==> config.mk <==
export PLATFORM = asap7
export DESIGN_NAME = pipelined_carry_select_adder_flat
export DESIGN_NICKNAME = d
export VERILOG_FILES = /design/src/rtl/csa_pkg.sv /design/src/rtl/pipelined_carry_select_adder_if.sv /design/src/rtl/csa_select_block.sv /design/src/rtl/pipelined_carry_select_adder.sv /design/src/flat_wrapper.sv
export SDC_FILE = /design/constraint.sdc
export NUM_CORES = 1
export LEC_CHECK = 0
export ABC_AREA = 0
export BUFFER_PORTS_ARGS = -buffer_cell BUFx2_ASAP7_75t_R
export CORE_MARGIN = 1
export CORE_UTILIZATION = 53
export CORNER = BC
export CTS_CLUSTER_SIZE = 8
export DETAILED_ROUTE_END_ITERATION = 10
export GPL_TIMING_DRIVEN = 0
export PLACE_DENSITY = 0.78
export SYNTH_ARGS = -nofsm -noshare
export SYNTH_HDL_FRONTEND = slang
export SYNTH_SLANG_ARGS = --single-unit
==> constraint.sdc <==
# times in ps, capacitances in fF
create_clock -name clk -period 400 [get_ports clk]
set_clock_uncertainty 5 [all_clocks]
set_input_delay 20 -clock clk [delete_from_list [all_inputs] [get_ports clk]]
set_output_delay 20 -clock clk [all_outputs]
set_load 0.5 [all_outputs]
==> src/rtl/csa_pkg.sv <==
// Shared constants and elaboration-time parameter checks for the carry-select adder.
package csa_pkg;

    localparam logic OP_ADD = 1'b0;
    localparam logic OP_SUB = 1'b1;

    // True when the width splits evenly into stages made of whole blocks.
    function automatic bit params_ok(
        input int unsigned width,
        input int unsigned block,
        input int unsigned stages
    );
        if (stages < 1 || block < 1 || width < 1) begin
            return 1'b0;
        end
        return (width % (block * stages)) == 0;
    endfunction

endpackage

==> src/rtl/pipelined_carry_select_adder_if.sv <==
// Operand/result handshake bundle for the pipelined carry-select adder.
interface pipelined_carry_select_adder_if #(
    parameter int unsigned WIDTH = 64
) ();

    logic             in_valid;
    logic             in_ready;
    logic [WIDTH-1:0] in1;
    logic [WIDTH-1:0] in2;
    logic             cin;
    logic             sub;
    logic             out_valid;
    logic             out_ready;
    logic [WIDTH-1:0] sum;
    logic             cout;
    logic             ovf;

    modport master (
        output in_valid, in1, in2, cin, sub, out_ready,
        input  in_ready, out_valid, sum, cout, ovf
    );

    modport slave (
        input  in_valid, in1, in2, cin, sub, out_ready,
        output in_ready, out_valid, sum, cout, ovf
    );

endinterface

==> src/rtl/csa_select_block.sv <==
// One carry-select block: two ripple adders (carry-in 0 and 1) and a select mux.
module csa_select_block #(
    parameter int unsigned BLOCK = 4
) (
    input  logic [BLOCK-1:0] a,
    input  logic [BLOCK-1:0] b,
    input  logic             cin,
    output logic [BLOCK-1:0] s,
    output logic             cout
);

    logic [BLOCK-1:0] w_s0;
    logic [BLOCK-1:0] w_s1;
    logic             w_c0;
    logic             w_c1;

    // Ripple both speculative sums; the chains are independent of cin.
    always_comb begin
        w_s0 = '0;
        w_s1 = '0;
        w_c0 = 1'b0;
        w_c1 = 1'b1;
        for (int i = 0; i < int'(BLOCK); i++) begin
            w_s0[i] = a[i] ^ b[i] ^ w_c0;
            w_c0    = (a[i] & b[i]) | (w_c0 & (a[i] ^ b[i]));
            w_s1[i] = a[i] ^ b[i] ^ w_c1;
            w_c1    = (a[i] & b[i]) | (w_c1 & (a[i] ^ b[i]));
        end
    end

    assign s    = cin ? w_s1 : w_s0;
    assign cout = w_c0 | (w_c1 & cin);

endmodule

==> src/rtl/pipelined_carry_select_adder.sv <==
// Streaming carry-select adder/subtractor; each stage resolves WIDTH/STAGES bits.
module pipelined_carry_select_adder #(
    parameter int unsigned WIDTH  = 64,
    parameter int unsigned BLOCK  = 4,
    parameter int unsigned STAGES = 4
) (
    input  logic                          clk,
    input  logic                          rst,
    pipelined_carry_select_adder_if.slave bus
);

    import csa_pkg::*;

    localparam int unsigned SW = WIDTH / STAGES;
    localparam int unsigned NB = SW / BLOCK;

    if (!params_ok(WIDTH, BLOCK, STAGES)) begin : g_bad_params
        $error("pipelined_carry_select_adder: WIDTH must be a multiple of BLOCK*STAGES");
    end

    logic [WIDTH-1:0] w_b_eff;
    logic             w_cin_eff;

    // Subtract becomes A + ~B + 1, so the datapath only ever adds.
    assign w_b_eff   = (bus.sub == OP_SUB) ? ~bus.in2 : bus.in2;
    assign w_cin_eff = (bus.sub == OP_SUB) ? 1'b1 : bus.cin;

    for (genvar s = 0; s < STAGES; s++) begin : g_stage
        localparam int unsigned IN_W = WIDTH - s * SW;
        localparam int unsigned DONE = (s + 1) * SW;

        logic            w_ready;
        logic            w_in_valid;
        logic [IN_W-1:0] w_a;
        logic [IN_W-1:0] w_b;
        logic            w_cin;
        logic            w_cout;
        logic [SW-1:0]   w_chunk;
        logic [DONE-1:0] w_sum_next;

        logic            r_valid;
        logic            r_carry;
        logic [DONE-1:0] r_sum;

        if (s == STAGES - 1) begin : g_rdy
            assign w_ready = ~r_valid | bus.out_ready;
        end else begin : g_rdy
            assign w_ready = ~r_valid | g_stage[s+1].w_ready;
        end

        if (s == 0) begin : g_src
            assign w_in_valid = bus.in_valid;
            assign w_a        = bus.in1;
            assign w_b        = w_b_eff;
            assign w_cin      = w_cin_eff;
            assign w_sum_next = w_chunk;
        end else begin : g_src
            assign w_in_valid = g_stage[s-1].r_valid;
            assign w_a        = g_stage[s-1].g_fwd.r_a;
            assign w_b        = g_stage[s-1].g_fwd.r_b;
            assign w_cin      = g_stage[s-1].r_carry;
            assign w_sum_next = {w_chunk, g_stage[s-1].r_sum};
        end

        for (genvar k = 0; k < NB; k++) begin : g_blk
            logic w_bcin;
            logic w_bcout;

            if (k == 0) begin : g_cin
                assign w_bcin = w_cin;
            end else begin : g_cin
                assign w_bcin = g_blk[k-1].w_bcout;
            end

            csa_select_block #(
                .BLOCK (BLOCK)
            ) u_blk (
                .a    (w_a[k*BLOCK +: BLOCK]),
                .b    (w_b[k*BLOCK +: BLOCK]),
                .cin  (w_bcin),
                .s    (w_chunk[k*BLOCK +: BLOCK]),
                .cout (w_bcout)
            );
        end

        assign w_cout = g_blk[NB-1].w_bcout;

        // Stage slot advances when empty or when its occupant moves on this edge.
        always_ff @(posedge clk) begin
            if (rst) begin
                r_valid <= 1'b0;
                r_carry <= 1'b0;
                r_sum   <= '0;
            end else if (w_ready) begin
                r_valid <= w_in_valid;
                r_carry <= w_cout;
                r_sum   <= w_sum_next;
            end
        end

        if (s < STAGES - 1) begin : g_fwd
            localparam int unsigned REM = IN_W - SW;

            logic [REM-1:0] r_a;
            logic [REM-1:0] r_b;

            // Carry only the operand bits later stages still need.
            always_ff @(posedge clk) begin
                if (rst) begin
                    r_a <= '0;
                    r_b <= '0;
                end else if (w_ready) begin
                    r_a <= w_a[IN_W-1:SW];
                    r_b <= w_b[IN_W-1:SW];
                end
            end
        end else begin : g_last
            logic r_ovf;

            // Signed overflow from the sign bits of A, effective B and the sum.
            always_ff @(posedge clk) begin
                if (rst) begin
                    r_ovf <= 1'b0;
                end else if (w_ready) begin
                    r_ovf <= (w_a[SW-1] == w_b[SW-1]) && (w_chunk[SW-1] != w_a[SW-1]);
                end
            end
        end
    end

    assign bus.in_ready  = g_stage[0].w_ready & ~rst;
    assign bus.out_valid = g_stage[STAGES-1].r_valid;
    assign bus.sum       = g_stage[STAGES-1].r_sum;
    assign bus.cout      = g_stage[STAGES-1].r_carry;
    assign bus.ovf       = g_stage[STAGES-1].g_last.r_ovf;

endmodule

==> src/flat_wrapper.sv <==
// flat-port wrapper written by rule: the top's interface ports become plain ports
module pipelined_carry_select_adder_flat import csa_pkg::*;
#(
    parameter int unsigned WIDTH  = 64,
    parameter int unsigned BLOCK  = 4,
    parameter int unsigned STAGES = 4
)
  (clk, rst, bus_in_valid, bus_in1, bus_in2, bus_cin, bus_sub, bus_out_ready, bus_in_ready, bus_out_valid, bus_sum, bus_cout, bus_ovf);
  pipelined_carry_select_adder_if #(.WIDTH(WIDTH)) bus_i ();
  input  logic clk;
  input  logic rst;
  input wire logic [$bits(bus_i.in_valid)-1:0] bus_in_valid;
  input wire logic [$bits(bus_i.in1)-1:0] bus_in1;
  input wire logic [$bits(bus_i.in2)-1:0] bus_in2;
  input wire logic [$bits(bus_i.cin)-1:0] bus_cin;
  input wire logic [$bits(bus_i.sub)-1:0] bus_sub;
  input wire logic [$bits(bus_i.out_ready)-1:0] bus_out_ready;
  output wire logic [$bits(bus_i.in_ready)-1:0] bus_in_ready;
  output wire logic [$bits(bus_i.out_valid)-1:0] bus_out_valid;
  output wire logic [$bits(bus_i.sum)-1:0] bus_sum;
  output wire logic [$bits(bus_i.cout)-1:0] bus_cout;
  output wire logic [$bits(bus_i.ovf)-1:0] bus_ovf;
  assign bus_i.in_valid = bus_in_valid;
  assign bus_i.in1 = bus_in1;
  assign bus_i.in2 = bus_in2;
  assign bus_i.cin = bus_cin;
  assign bus_i.sub = bus_sub;
  assign bus_i.out_ready = bus_out_ready;
  assign bus_in_ready = bus_i.in_ready;
  assign bus_out_valid = bus_i.out_valid;
  assign bus_sum = bus_i.sum;
  assign bus_cout = bus_i.cout;
  assign bus_ovf = bus_i.ovf;
  pipelined_carry_select_adder #(.WIDTH(WIDTH), .BLOCK(BLOCK), .STAGES(STAGES)) u_core (.clk(clk), .rst(rst), .bus(bus_i));
endmodule
Word-level counts from Yosys, hierarchy flattened
Cells that the tools add are included.
Operators by class
  mux-type cells: 18
  bitwise gates (word level): 491
  reductions and logical operators: 1
  eq/ne operators: 2
Operators by type and width (number)
  1-bit bitwise AND: 177
  1-bit bitwise XOR: 160
  1-bit OR: 132
  4-bit two-way mux: 16
  64-bit two-way mux: 1
  64-bit NOT: 1
  1-bit NOT: 21
  1-bit equality test: 1
  1-bit logical AND: 1
  1-bit two-way mux: 1
  1-bit != test: 1
Word-level totals
  logic and storage cells: 531
  output and inout port bits: 68
  flip-flop bits (word level): 361

Longest topological paths before layout
Gate-level depths: netlist (run 1).
  word-level depth: 18
  gate-level depth with buffers: 13
  mapped depth without buffers: 13

Modules after synthesis
A second synthesis (run 1) with hierarchy kept.
Unflattened totals
  cells, all modules: 1878
  area total of the unflattened synthesis: 252.059 µm²
By module, submodules not included
  pipelined_carry_select_adder: seq. area each 105.268 µm², cells an instance 1590, area each 214.268 µm², instances 1
  csa_select_block: seq. area each 0.000 µm², cells an instance 18, area each 2.362 µm², instances 16

Worst setup path after synthesis (run 1)
Ideal clock, no wire load.
  path kind: register to register
  from: register u_core.g_stage[2].g_fwd.r_a[0]
  to: register u_core.g_stage[3].r_sum[62] (netlist: u_core.bus.sum[62])
  stages on the path, launching flop included: 14
  arrival time: 316.7 ps
  setup slack: 63.0 ps
  setup time: 15.3 ps
  path buffers: 0
  period minus slack after synthesis: 337.0 ps
  cell sequence: DFFHQNx1 -> MAJx2 -> MAJx2 -> MAJx2 -> INVx1 -> FAx1 -> AO21x1 -> OA222x2 -> OR3x1 -> OA211x2 -> OR2x2 -> NAND2x1 -> AND5x1 -> AO221x2
On the way
  word-level cells in the longest chain between the ends: 15
  elaborated cells on any way between the ends: 22
  those cells by class: mux: 1; bitwise: 21
Ends and longest elaborated chain
  start, declared: RTL line pipelined_carry_select_adder.sv:104  | logic [REM-1:0] r_a;
  start signal, assigned: RTL line pipelined_carry_select_adder.sv:113  | r_a <= w_a[IN_W-1:SW];
  1-bit bitwise AND / 1-bit bitwise XOR (equally long branches): RTL line csa_select_block.sv:25, csa_select_block.sv:27
  1-bit OR: RTL line csa_select_block.sv:27  | w_c1 = (a[i] & b[i]) | (w_c1 & (a[i] ^ b[i]));
  1-bit bitwise AND: RTL line csa_select_block.sv:27
  1-bit OR: RTL line csa_select_block.sv:27
  1-bit bitwise AND: RTL line csa_select_block.sv:27
  1-bit OR: RTL line csa_select_block.sv:27
  1-bit bitwise AND: RTL line csa_select_block.sv:27
  1-bit OR: RTL line csa_select_block.sv:27
  1-bit bitwise AND: RTL line csa_select_block.sv:32  | assign cout = w_c0 | (w_c1 & cin);
  1-bit OR *: RTL line csa_select_block.sv:32
  1-bit bitwise AND *: RTL line csa_select_block.sv:32
  1-bit OR *: RTL line csa_select_block.sv:32
  1-bit bitwise AND *: RTL line csa_select_block.sv:32
  1-bit OR *: RTL line csa_select_block.sv:32
  4-bit two-way mux *: RTL line csa_select_block.sv:31  | assign s = cin ? w_s1 : w_s0;
  end signal, assigned: RTL line pipelined_carry_select_adder.sv:97  | r_sum <= w_sum_next;
  end, declared: RTL line pipelined_carry_select_adder.sv:43  | logic [DONE-1:0] r_sum;
Mark *: on every way between the ends. The rest lies on a longest branch, timed or not.
A chain may end at the register's enable or synchronous reset.

Worst setup path after layout (run 1)
  from: register u_core.g_stage[2].r_carry
  to: register u_core.g_stage[3].r_sum[62] (netlist: u_core.bus.sum[62])
On the way
  word-level cells in the longest chain between the ends: 7
Ends and longest elaborated chain
  start, declared: RTL line pipelined_carry_select_adder.sv:42  | logic r_carry;
  start signal, assigned: RTL line pipelined_carry_select_adder.sv:96  | r_carry <= w_cout;
  1-bit bitwise AND: RTL line csa_select_block.sv:32
  1-bit OR: RTL line csa_select_block.sv:32
  1-bit bitwise AND: RTL line csa_select_block.sv:32
  1-bit OR: RTL line csa_select_block.sv:32
  1-bit bitwise AND: RTL line csa_select_block.sv:32
  1-bit OR: RTL line csa_select_block.sv:32
  4-bit two-way mux: RTL line csa_select_block.sv:31
Every way passes these cells.

==> results of run 1 <==
==> final cells by class <==
| cell class | count | area [um^2] | share of cell area [%] |
|---|---|---|---|
| Sequential cell | 361 | 105 | 32.7 |
| Inverter | 214 | 9.37 | 2.91 |
| Buffer | 137 | 10.2 | 3.17 |
| Timing Repair Buffer | 551 | 40.2 | 12.5 |
| Tap cell | 162 | 4.72 | 1.47 |
| Multi-Input combinational cell | 1176 | 135 | 41.9 |
| Clock inverter | 3 | 1.04 | 0.322 |
| Clock buffer | 53 | 16.0 | 4.98 |
==> worst max-delay path by stage <==
stage                                                startpoint                                      end  slack, ps  cells past startpoint
floorplan           u_core.g_stage[2].g_fwd.r_a[0]$_SDFFE_PP0P_          u_core.bus.sum[62]$_SDFFE_PP0P_         63                     13
global placement                                        bus_sub  u_core.g_stage[0].r_sum[9]$_SDFFE_PP0P_         19                     13
detailed placement                                      bus_sub  u_core.g_stage[0].r_sum[9]$_SDFFE_PP0P_         15                     13
CTS                 u_core.g_stage[2].g_fwd.r_a[0]$_SDFFE_PP0P_          u_core.bus.sum[62]$_SDFFE_PP0P_         46                     13
global route             u_core.g_stage[2].r_carry$_SDFFE_PP0P_          u_core.bus.sum[62]$_SDFFE_PP0P_         36                     13
finish                   u_core.g_stage[2].r_carry$_SDFFE_PP0P_          u_core.bus.sum[62]$_SDFFE_PP0P_         43                     13
==> worst reg2reg max path: stages, from the launching register on <==
cell and delay (ps):
DFFHQNx1 46, MAJx2 29, MAJx2 23, MAJx2 20, INVx1 10, FAx1 25, AO21x1 22, OA222x2 25
OR3x1 23, OA211x2 31, OR2x2 23, NAND2x1 12, AND5x1 30, AO221x2 17
==> state kept, by name (all words and copies together), names as in the netlist <==
signal,count
u_core.g_stage.r_valid,3
u_core.g_stage.r_sum,96
u_core.bus.out_valid,1
u_core.g_stage.g_fwd.r_a,96
u_core.bus.cout,1
u_core.bus.ovf,1
u_core.g_stage.r_carry,3
u_core.g_stage.g_fwd.r_b,96
u_core.bus.sum,64
==> cells in the mapped netlist, drive strengths merged <==
master  instances
AND3           11
AOI21          28
AOI211          4
AND2           33
XNOR2          86
NOR3            4
OAI21           6
AO211           6
AOI221          1
AO221          10
FA              3
OR2            25
OAI22           2
NAND2         328
OA22            7
DFFHQN        361
BUF           137
OA222           1
OA21           25
NOR2           15
AO31            5
AND5            2
AO22            7
AO32            3
AOI22           2
AO21           57
OR3            11
AND4            3
OA211         339
OR4             4
INV           214
OA31            6
MAJ            49
XOR2           93
==> power by group <==
group	internal [mW]	total, mW	switching (mW)
Combinational	0.384	0.610	0.226
Clock	1.15	1.77	0.616
Sequential	1.49	1.57	0.0772
Total	3.03	3.95	0.919
==> cell usage in the layout (no fill, tap or decap), types with 15 or more instances in the layout <==
master,synthesis,layout
INVx1,213,213
AOI21x1,28,28
AND2x2,33,33
MAJx2,49,49
NAND2x1,328,328
NOR2x1,15,15
XOR2x2,93,93
AO21x1,55,55
OA21x2,25,25
XNOR2x2,81,81
OR2x2,24,24
OA211x2,339,339
BUFx2,132,684
DFFHQNx1,361,361
BUFx16f,0,47
==> layer usage <==
metal / global-route usage (%) / wire length [um]
M2: 28.2 / 2250
M3: 25.2 / 2900
M4: 2.74 / 582
M5: 3.15 / 216
M6: 0 / 0
M7: 0 / 0
==> cell families (layout without fill, tap and decap cells) <==
| family | Yosys count | in the layout | share of synthesized area [%] |
|---|---|---|---|
| buffers and inverters | 351 | 958 | 7.54 |
| adder cells (fa/ha/maj) | 52 | 52 | 2.71 |
| flip-flops | 361 | 361 | 40.5 |
| AO/OA/AOI/OAI | 509 | 509 | 23.3 |
| AND/OR/NAND/NOR | 436 | 436 | 14.9 |
| XOR/XNOR | 179 | 179 | 11.1 |
==> out/results.tsv, run 1 <==
stage	metric	value	unit
routing	Post-DRT Antenna Nets	0	
sta	Sum Neg Setup Slack	0	ps
clocking	Post-CTS Resized	0	
sta	fin crit period	357	ps
clocking	cts bufs inserted	51	
floorplan	die height	24.1	um
floorplan	Die W	24.1	um
floorplan	core footprint	483	um^2
logic_synthesis	Cell Area, Synth	260	um^2
global_route	largest net degree at the start of global routing	15	
worst_setup_path	most frequent CP cell	MAJx2	
layout	Final nets	2629	
place	RD Place Congestion	0.583	
routing	vias per cell	7.23	
place	half-perimeter wire length after placement	4260	um
clocking	CTS tree	built	
logic_synthesis	synth top area cells	DFFHQNx1 (41%), OA211x2 (15%), NAND2x1 (11%), XOR2x2 (5.7%), XNOR2x2 (5.0%)	
clocking	H-tree levels	2	
min_path	Hold Startpoint	bus_in2[23]	
routing	Via Count	19216	
floorplan	die area	582	um^2
sta	Max Fclk	2800	MHz
worst_setup_path	Worst path max stage delay	46	ps
clocking	CTS Root Cell	BUFx8	
sta	final setup violation count	0	
worst_setup_path	r2r startpoint	u_core.g_stage[2].r_carry$_SDFFE_PP0P_	
global_route	gr usage total	12.2	%
worst_setup_path	cells traversed along the worst timing path	MAJx2, MAJx2, MAJx2, INVx1, FAx1, AO21x1, OA222x2, OR3x1, OA211x2, OR2x2, NAND2x1, AND5x1, AO221x2	
min_path	hold path depth	5	
logic_synthesis	top-area cell type share of the netlist area	40.5	%
layout	Layout area overhead	23.9	%
global_route	first-pass GRT wire length	9190	um
sta	slew margin rel.	78.3	%
power	Power, Total	3.95	mW
run_status	status	finished, final reports clean	
power	Static Leak	222	nW
clocking	Clk Latency, worst-skew pair	76	ps
worst_setup_path	Startpoint Class	register	
layout	final core occ	66.6	%
logic_synthesis	Post-Syn Instances	1888	
place	dpl ws	15.4	ps
min_path	HP Class	primary input to register	
logic_synthesis	Synth Net Count	2025	
worst_setup_path	CP Data Arrival Time	412	ps
worst_setup_path	crit-path leading delay family	adder cells	
floorplan	IO Count	202	
global_route	global route total overflow	0	
worst_setup_path	crit end category	register	
logic_synthesis	Synth Register Bits	361	
layout	Finished Layout Cells	2657	
logic_synthesis	Ys Warns	1	
routing	routed len/inst	2.24	um
layout	Ant. Diodes	0	
layout	cell area after layout	322	um^2
floorplan	# rows	81	
clocking	Setup Buffers After CTS	0	
clocking	clock transition at the registers of the reported paths	8	ps
sta	Hold WS	2.91	ps
floorplan	initial core utilization	53.8	%
worst_setup_path	slack of the worst reg-to-reg path	43	ps
place	dpl cells	2245	
clocking	clk buf depth	3	
worst_setup_path	crit-path max FO	3	
sta	worst slew pin tran	69.3	ps
sta	Final Hold Viols	0	
sta	RSZ-0062 raised after global routing	no	
flow_run	maxcap violations	0	
routing	routed wire length	5950	um
sta	period utilization	89.2	%
worst_setup_path	reg2reg end	u_core.bus.sum[62]$_SDFFE_PP0P_	
clocking	hold_buf cts	354	
global_route	vias in the first global route	17970	
layout	fill count	2273	
power	worst vdd rail ir drop	6250	uV
sta	Slew Viols, Final	0	
min_path	hold path endpoint	u_core.g_stage[0].g_fwd.r_b[7]$_SDFFE_PP0P_	
place	IO Port Bufs	195	
worst_setup_path	WS Path Type	register to register	
worst_setup_path	slowest CP cell	DFFHQNx1	
logic_synthesis	syn_area_per_cell	0.138	um^2
routing	Initial DRT Pass Iterations	4	
layout	ratio of cells with drive above 1 in the final layout	56.8	%
worst_setup_path	worst r2r path cells	13	
place	DP Area	279	um^2
worst_setup_path	Buf/Inv on CP	1	
logic_synthesis	register area share after synthesis	40.5	%
routing	First DRT Iteration DRCs	405	
routing	DRC	0	
worst_setup_path	Crit path required time	455	ps
logic_synthesis	Synth area leader	DFFHQNx1	
logic_synthesis	Synth cell types	42	
sta	PnR worst setup slack	43.4	ps
power	power per cell area	12300	mW/mm^2
clocking	Clock Sinks	361	
Note: power is estimated with default switching activity, not from simulation.
==> run 2, diff against run 1 <==
SETUP_SLACK_MARGIN = 50.0   (was not set)
clock period = 448 ps   (was 400 ps; I/O delays follow)
==> out/results.tsv, run 2 (synthesis gave the netlist of run 1 again) <==
stage	metric	value	unit
run_status	status	finished, final reports clean	
clocking	clk buf depth	3	
clocking	Clk Latency, worst-skew pair	77	ps
sta	slew margin rel.	78.1	%
worst_setup_path	slowest CP cell	DFFHQNx1	
routing	First DRT Iteration DRCs	453	
routing	vias per cell	7.24	
routing	Via Count	19075	
sta	fin crit period	356	ps
clocking	hold_buf cts	328	
floorplan	die area	582	um^2
global_route	busiest grt layer	M2	
global_route	largest net degree at the start of global routing	15	
power	power per cell area	11000	mW/mm^2
floorplan	# rows	81	
worst_setup_path	worst r2r path cells	13	
worst_setup_path	CP Data Arrival Time	411	ps
worst_setup_path	slack of the worst reg-to-reg path	92	ps
place	half-perimeter wire length after placement	4260	um
min_path	hold path endpoint	u_core.g_stage[0].r_sum[9]$_SDFFE_PP0P_	
sta	RSZ-0062 raised after global routing	no	
layout	biggest regs	u_core.g_stage.g_fwd.r_a (96), u_core.g_stage.g_fwd.r_b (96), u_core.g_stage.r_sum (96)	
routing	routed len/inst	2.24	um
sta	period utilization	79.5	%
clocking	Setup Buffers After CTS	0	
layout	ratio of cells with drive above 1 in the final layout	56.5	%
layout	fill count	2266	
global_route	M2 usage	28.0	%
worst_setup_path	reg2reg end	u_core.bus.sum[62]$_SDFFE_PP0P_	
floorplan	initial core utilization	53.8	%
layout	most frequent cells in the layout	BUFx2 (663), DFFHQNx1 (361), OA211x2 (339)	
global_route	global route total overflow	0	
global_route	vias in the first global route	17780	
routing	routed wire length	5890	um
routing	Post-DRT Antenna Nets	0	
floorplan	core footprint	483	um^2
clocking	Post-CTS Resized	0	
global_route	GRT M4 Usage	2.67	%
layout	most common cell after layout, fill and taps aside	BUFx2	
routing	Initial DRT Pass Iterations	4	
flow_run	maxcap violations	0	
floorplan	Die W	24.1	um
sta	PnR worst setup slack	91.8	ps
min_path	hold path depth	5	
layout	Layout area overhead	23.3	%
worst_setup_path	cells traversed along the worst timing path	MAJx2, MAJx2, MAJx2, INVx1, FAx1, AO21x1, OA222x2, OR3x1, OA211x2, OR2x2, NAND2x1, AND5x1, AO221x2	
floorplan	IO Count	202	
worst_setup_path	Crit path required time	503	ps
power	worst vdd rail ir drop	5590	uV
clocking	Clock Sinks	361	
power	Static Leak	221	nW
layout	Ant. Diodes	0	
global_route	first-pass GRT wire length	9110	um
min_path	HP Class	primary input to register	
global_route	M3 Use GR	25.1	%
clocking	H-tree levels	2	
floorplan	die height	24.1	um
place	dpl ws	61.0	ps
worst_setup_path	most frequent CP cell	MAJx2	
global_route	gr usage total	12.1	%
worst_setup_path	crit-path max FO	3	
clocking	CTS Root Cell	BUFx8	
sta	Max Fclk	2810	MHz
sta	worst slew pin tran	70.0	ps
routing	DRC	0	
sta	Slew Viols, Final	0	
worst_setup_path	Startpoint Class	register	
worst_setup_path	crit end category	register	
sta	Final Hold Viols	0	
clocking	cts bufs inserted	51	
clocking	CTS tree	built	
worst_setup_path	r2r startpoint	u_core.g_stage[2].r_carry$_SDFFE_PP0P_	
place	RD Place Congestion	0.583	
worst_setup_path	WS Path Type	register to register	
min_path	Hold Startpoint	bus_in1[8]	
place	IO Port Bufs	195	
worst_setup_path	Worst path max stage delay	46	ps
sta	final setup violation count	0	
sta	Sum Neg Setup Slack	0	ps
layout	final core occ	66.3	%
layout	Final nets	2608	
clocking	clock transition at the registers of the reported paths	8	ps
run 2: cell count changes in the layout (fill, tap and decap cells not counted):
cell	delta
BUFx2	-21
run 2: where the power goes:
group	switching [mW]	total, mW	internal, mW
clock	0.550	1.58	1.03
sequential	0.0689	1.40	1.33
combinational	0.199	0.536	0.337
total	0.818	3.52	2.70
run 2: worst max-delay path by stage:
stage / slack (ps) / startpoint / endpoint / depth (start not counted)
finish: 92 / u_core.g_stage[2].r_carry$_SDFFE_PP0P_ / u_core.bus.sum[62]$_SDFFE_PP0P_ / 13
CTS: 94 / u_core.g_stage[2].g_fwd.r_a[0]$_SDFFE_PP0P_ / u_core.bus.sum[62]$_SDFFE_PP0P_ / 13
global placement: 65 / bus_sub / u_core.g_stage[0].r_sum[9]$_SDFFE_PP0P_ / 13
detailed placement: 61 / bus_sub / u_core.g_stage[0].r_sum[9]$_SDFFE_PP0P_ / 13
global route: 84 / u_core.g_stage[2].r_carry$_SDFFE_PP0P_ / u_core.bus.sum[62]$_SDFFE_PP0P_ / 13
floorplan: 111 / u_core.g_stage[2].g_fwd.r_a[0]$_SDFFE_PP0P_ / u_core.bus.sum[62]$_SDFFE_PP0P_ / 13
run 2: critical path: cells and delay by family (launching register included):
| kind | cells | cell delay (ps) |
|---|---|---|
| adder cells (fa/ha/maj) | 4 | 95 |
| AO/OA/AOI/OAI | 4 | 94 |
| AND/OR/NAND/NOR | 4 | 87 |
| flip-flops | 1 | 46 |
| buffers and inverters | 1 | 10 |
run 2: stage by stage:
| stage | instances | hold slack (ps) | cell area [um^2] | power [mW] |
|---|---|---|---|---|
| detailed placement | 2245 | 36.2 | 279 | 1.89 |
| floorplan | 1888 | 23.0 | 260 | 1.80 |
| global route | 2636 | 0.185 | 320 | 3.59 |
| CTS | 2629 | 0.217 | 320 | 3.51 |
| finish | 2636 | 2.92 | 320 | 3.52 |
| global placement | 2245 | 36.3 | 279 | 1.88 |
run 2: final cells by class:
type | count | area [um^2] | share of cell area [%]
Clock buffer | 53 | 16.0 | 5.01
Timing Repair Buffer | 530 | 38.6 | 12.1
Sequential cell | 361 | 105 | 32.9
Inverter | 214 | 9.37 | 2.93
Clock inverter | 3 | 1.04 | 0.323
Tap cell | 162 | 4.72 | 1.48
Buffer | 137 | 10.2 | 3.19
Multi-Input combinational cell | 1176 | 135 | 42.1
run 2: metal layers:
metal,part of all wire [%],vias to the layer above,wire length [um]
M3,49,1152,2880
M1,-,7479,-
M2,38,10242,2220
M7,0,-,0
M4,9.8,200,575
M6,0,0,0
M5,3.7,2,219
==> run 3, diff against run 2 <==
clock period = 360 ps   (was 448 ps; I/O delays follow)
==> out/results.tsv, run 3 (synthesis gave the netlist of run 1 again) <==
stage	metric	value	unit
floorplan	Die W	24.1	um
floorplan	initial core utilization	53.8	%
power	Seq pwr share	39.7	%
power	Switching Share	23.5	%
layout	ratio of cells with drive above 1 in the final layout	57.5	%
worst_setup_path	CP Data Arrival Time	385	ps
sta	Max Fclk	3030	MHz
global_route	gr usage total	12.2	%
layout	Layout area overhead	25.0	%
sta	fin crit period	330	ps
layout	biggest regs	u_core.g_stage.g_fwd.r_a (96), u_core.g_stage.g_fwd.r_b (96), u_core.g_stage.r_sum (96)	
power	Static Leak	225	nW
sta	Sum Neg Setup Slack	0	ps
clocking	Clock Sinks	361	
place	RD Place Congestion	0.576	
routing	Post-DRT Antenna Nets	0	
place	dpl ws	4.49	ps
worst_setup_path	WS Path Type	register to register	
sta	worst slew pin tran	70.9	ps
floorplan	die height	24.1	um
flow_run	maxcap violations	0	
clocking	H-tree levels	2	
routing	Via Count	19577	
routing	vias per cell	7.27	
place	half-perimeter wire length after placement	4220	um
power	power per cell area	13500	mW/mm^2
min_path	hold path depth	6	
floorplan	die area	582	um^2
global_route	largest net degree at the start of global routing	15	
power	Internal	3.36	mW
floorplan	# rows	81	
routing	First DRT Iteration DRCs	486	
layout	most common cell after layout, fill and taps aside	BUFx2	
sta	Slew Viols, Final	0	
worst_setup_path	Startpoint Class	register	
global_route	global route total overflow	0	
clocking	Clk Latency, worst-skew pair	78	ps
sta	Final Hold Viols	0	
clocking	clock transition at the registers of the reported paths	8	ps
floorplan	core footprint	483	um^2
sta	slew margin rel.	77.8	%
worst_setup_path	crit-path max FO	3	
routing	routed wire length	5980	um
sta	period utilization	91.7	%
worst_setup_path	Crit path required time	415	ps
layout	Ant. Diodes	0	
sta	RSZ-0062 raised after global routing	yes	
global_route	vias in the first global route	18395	
routing	routed len/inst	2.22	um
layout	most frequent cells in the layout	BUFx2 (701), DFFHQNx1 (361), OA211x2 (339)	
clocking	CTS tree	built	
layout	fill count	2244	
floorplan	IO Count	202	
global_route	first-pass GRT wire length	9290	um
power	worst vdd rail ir drop	8330	uV
layout	Final nets	2666	
layout	multi-input logic area	135	um^2
min_path	HP Class	primary input to register	
layout	flip-flop and latch area	105	um^2
routing	Initial DRT Pass Iterations	6	
power	Clk network pwr share	44.5	%
sta	PnR worst setup slack	29.7	ps
worst_setup_path	crit end category	register	
clocking	cts bufs inserted	51	
clocking	CTS Root Cell	BUFx8	
clocking	clk buf depth	3	
place	IO Port Bufs	195	
run_status	status	finished, final reports clean	
power	Psw	1.03	mW
routing	DRC	0	
worst_setup_path	worst r2r path cells	13	
power	Comb pwr share	15.8	%
sta	final setup violation count	0	
-- run 3: worst paths after layout --
path	start	endpoint	slack (ps)
max	u_core.g_stage[2].g_fwd.r_b[0]$_SDFFE_PP0P_	u_core.bus.cout$_SDFFE_PP0P_	30
min	bus_in1[15]	u_core.g_stage[0].r_sum[15]$_SDFFE_PP0P_	2
max reg2reg	u_core.g_stage[2].g_fwd.r_b[0]$_SDFFE_PP0P_	u_core.bus.cout$_SDFFE_PP0P_	30
min reg2reg	u_core.g_stage[1].r_valid$_SDFFE_PP0P_	u_core.g_stage[2].r_valid$_SDFFE_PP0P_	29
-- run 3: what timing repair did --
action	CTS	global route
cloned	0	0
setup buffers	13	5
hold buffers	375	0
pin swaps	12	9
resized for setup	0	2
hold endpoints to repair	120	0
endpoints found under the setup margin	14	8
-- run 3: power by group through the flow --
| stage | sequential [mW] | clock (mW) | combinational (mW) |
|---|---|---|---|
| after CTS | 1.74 | 1.96 | 0.686 |
| after detailed placement | 1.78 | 0 | 0.578 |
| after floorplan | 1.76 | 0 | 0.478 |
| after global placement | 1.77 | 0 | 0.572 |
| after global routing | 1.75 | 2.02 | 0.722 |
| final | 1.74 | 1.95 | 0.694 |
-- run 3: cell type report --
class                   count  share of cell area, %
clock buffers              52                   4.84
multi-input cells        1176                   41.6
well taps                 162                   1.46
inverters                 214                   2.89
clock inverters             4                  0.346
flip-flops and latches    361                   32.4
plain buffers             137                   3.17
repair buffers            588                   13.3
-- run 3: worst max-delay path: stages, from the launching register on --
cell      delay (ps)
DFFHQNx1          40
MAJx2             26
MAJx2             22
MAJx2             21
INVx2              7
FAx1              15
AO21x1            19
OA222x2           25
OR3x1             23
OA211x2           32
OR3x1             26
OA211x2           25
OAI21x1            6
OA211x2           21
-- run 3: through the flow --
| step | std cells | area [um^2] | power (mW) | hold slack (ps) | util, % |
|---|---|---|---|---|---|
| after floorplan | 1888 | 260 | 2.24 | 18.6 | - |
| after global placement | 2245 | 279 | 2.35 | 32.8 | 57.7 |
| after detailed placement | 2245 | 279 | 2.35 | 32.5 | 57.7 |
| after CTS | 2689 | 324 | 4.38 | 0.322 | 67.1 |
| after global routing | 2694 | 325 | 4.48 | 0.334 | 67.2 |
| final | 2694 | 325 | 4.39 | 1.52 | 67.2 |
-- run 3: routing by layer --
metal / global-route usage (%) / wire length [um] / part of all wire (%) / vias up
M1: - / - / - / 7598
M6: 0 / 0 / 0 / 0
M4: 2.79 / 595 / 9.9 / 236
M5: 3.27 / 228 / 3.8 / 0
M3: 25.2 / 2880 / 48 / 1192
M2: 28.5 / 2280 / 38 / 10551
M7: 0 / 0 / 0 / -
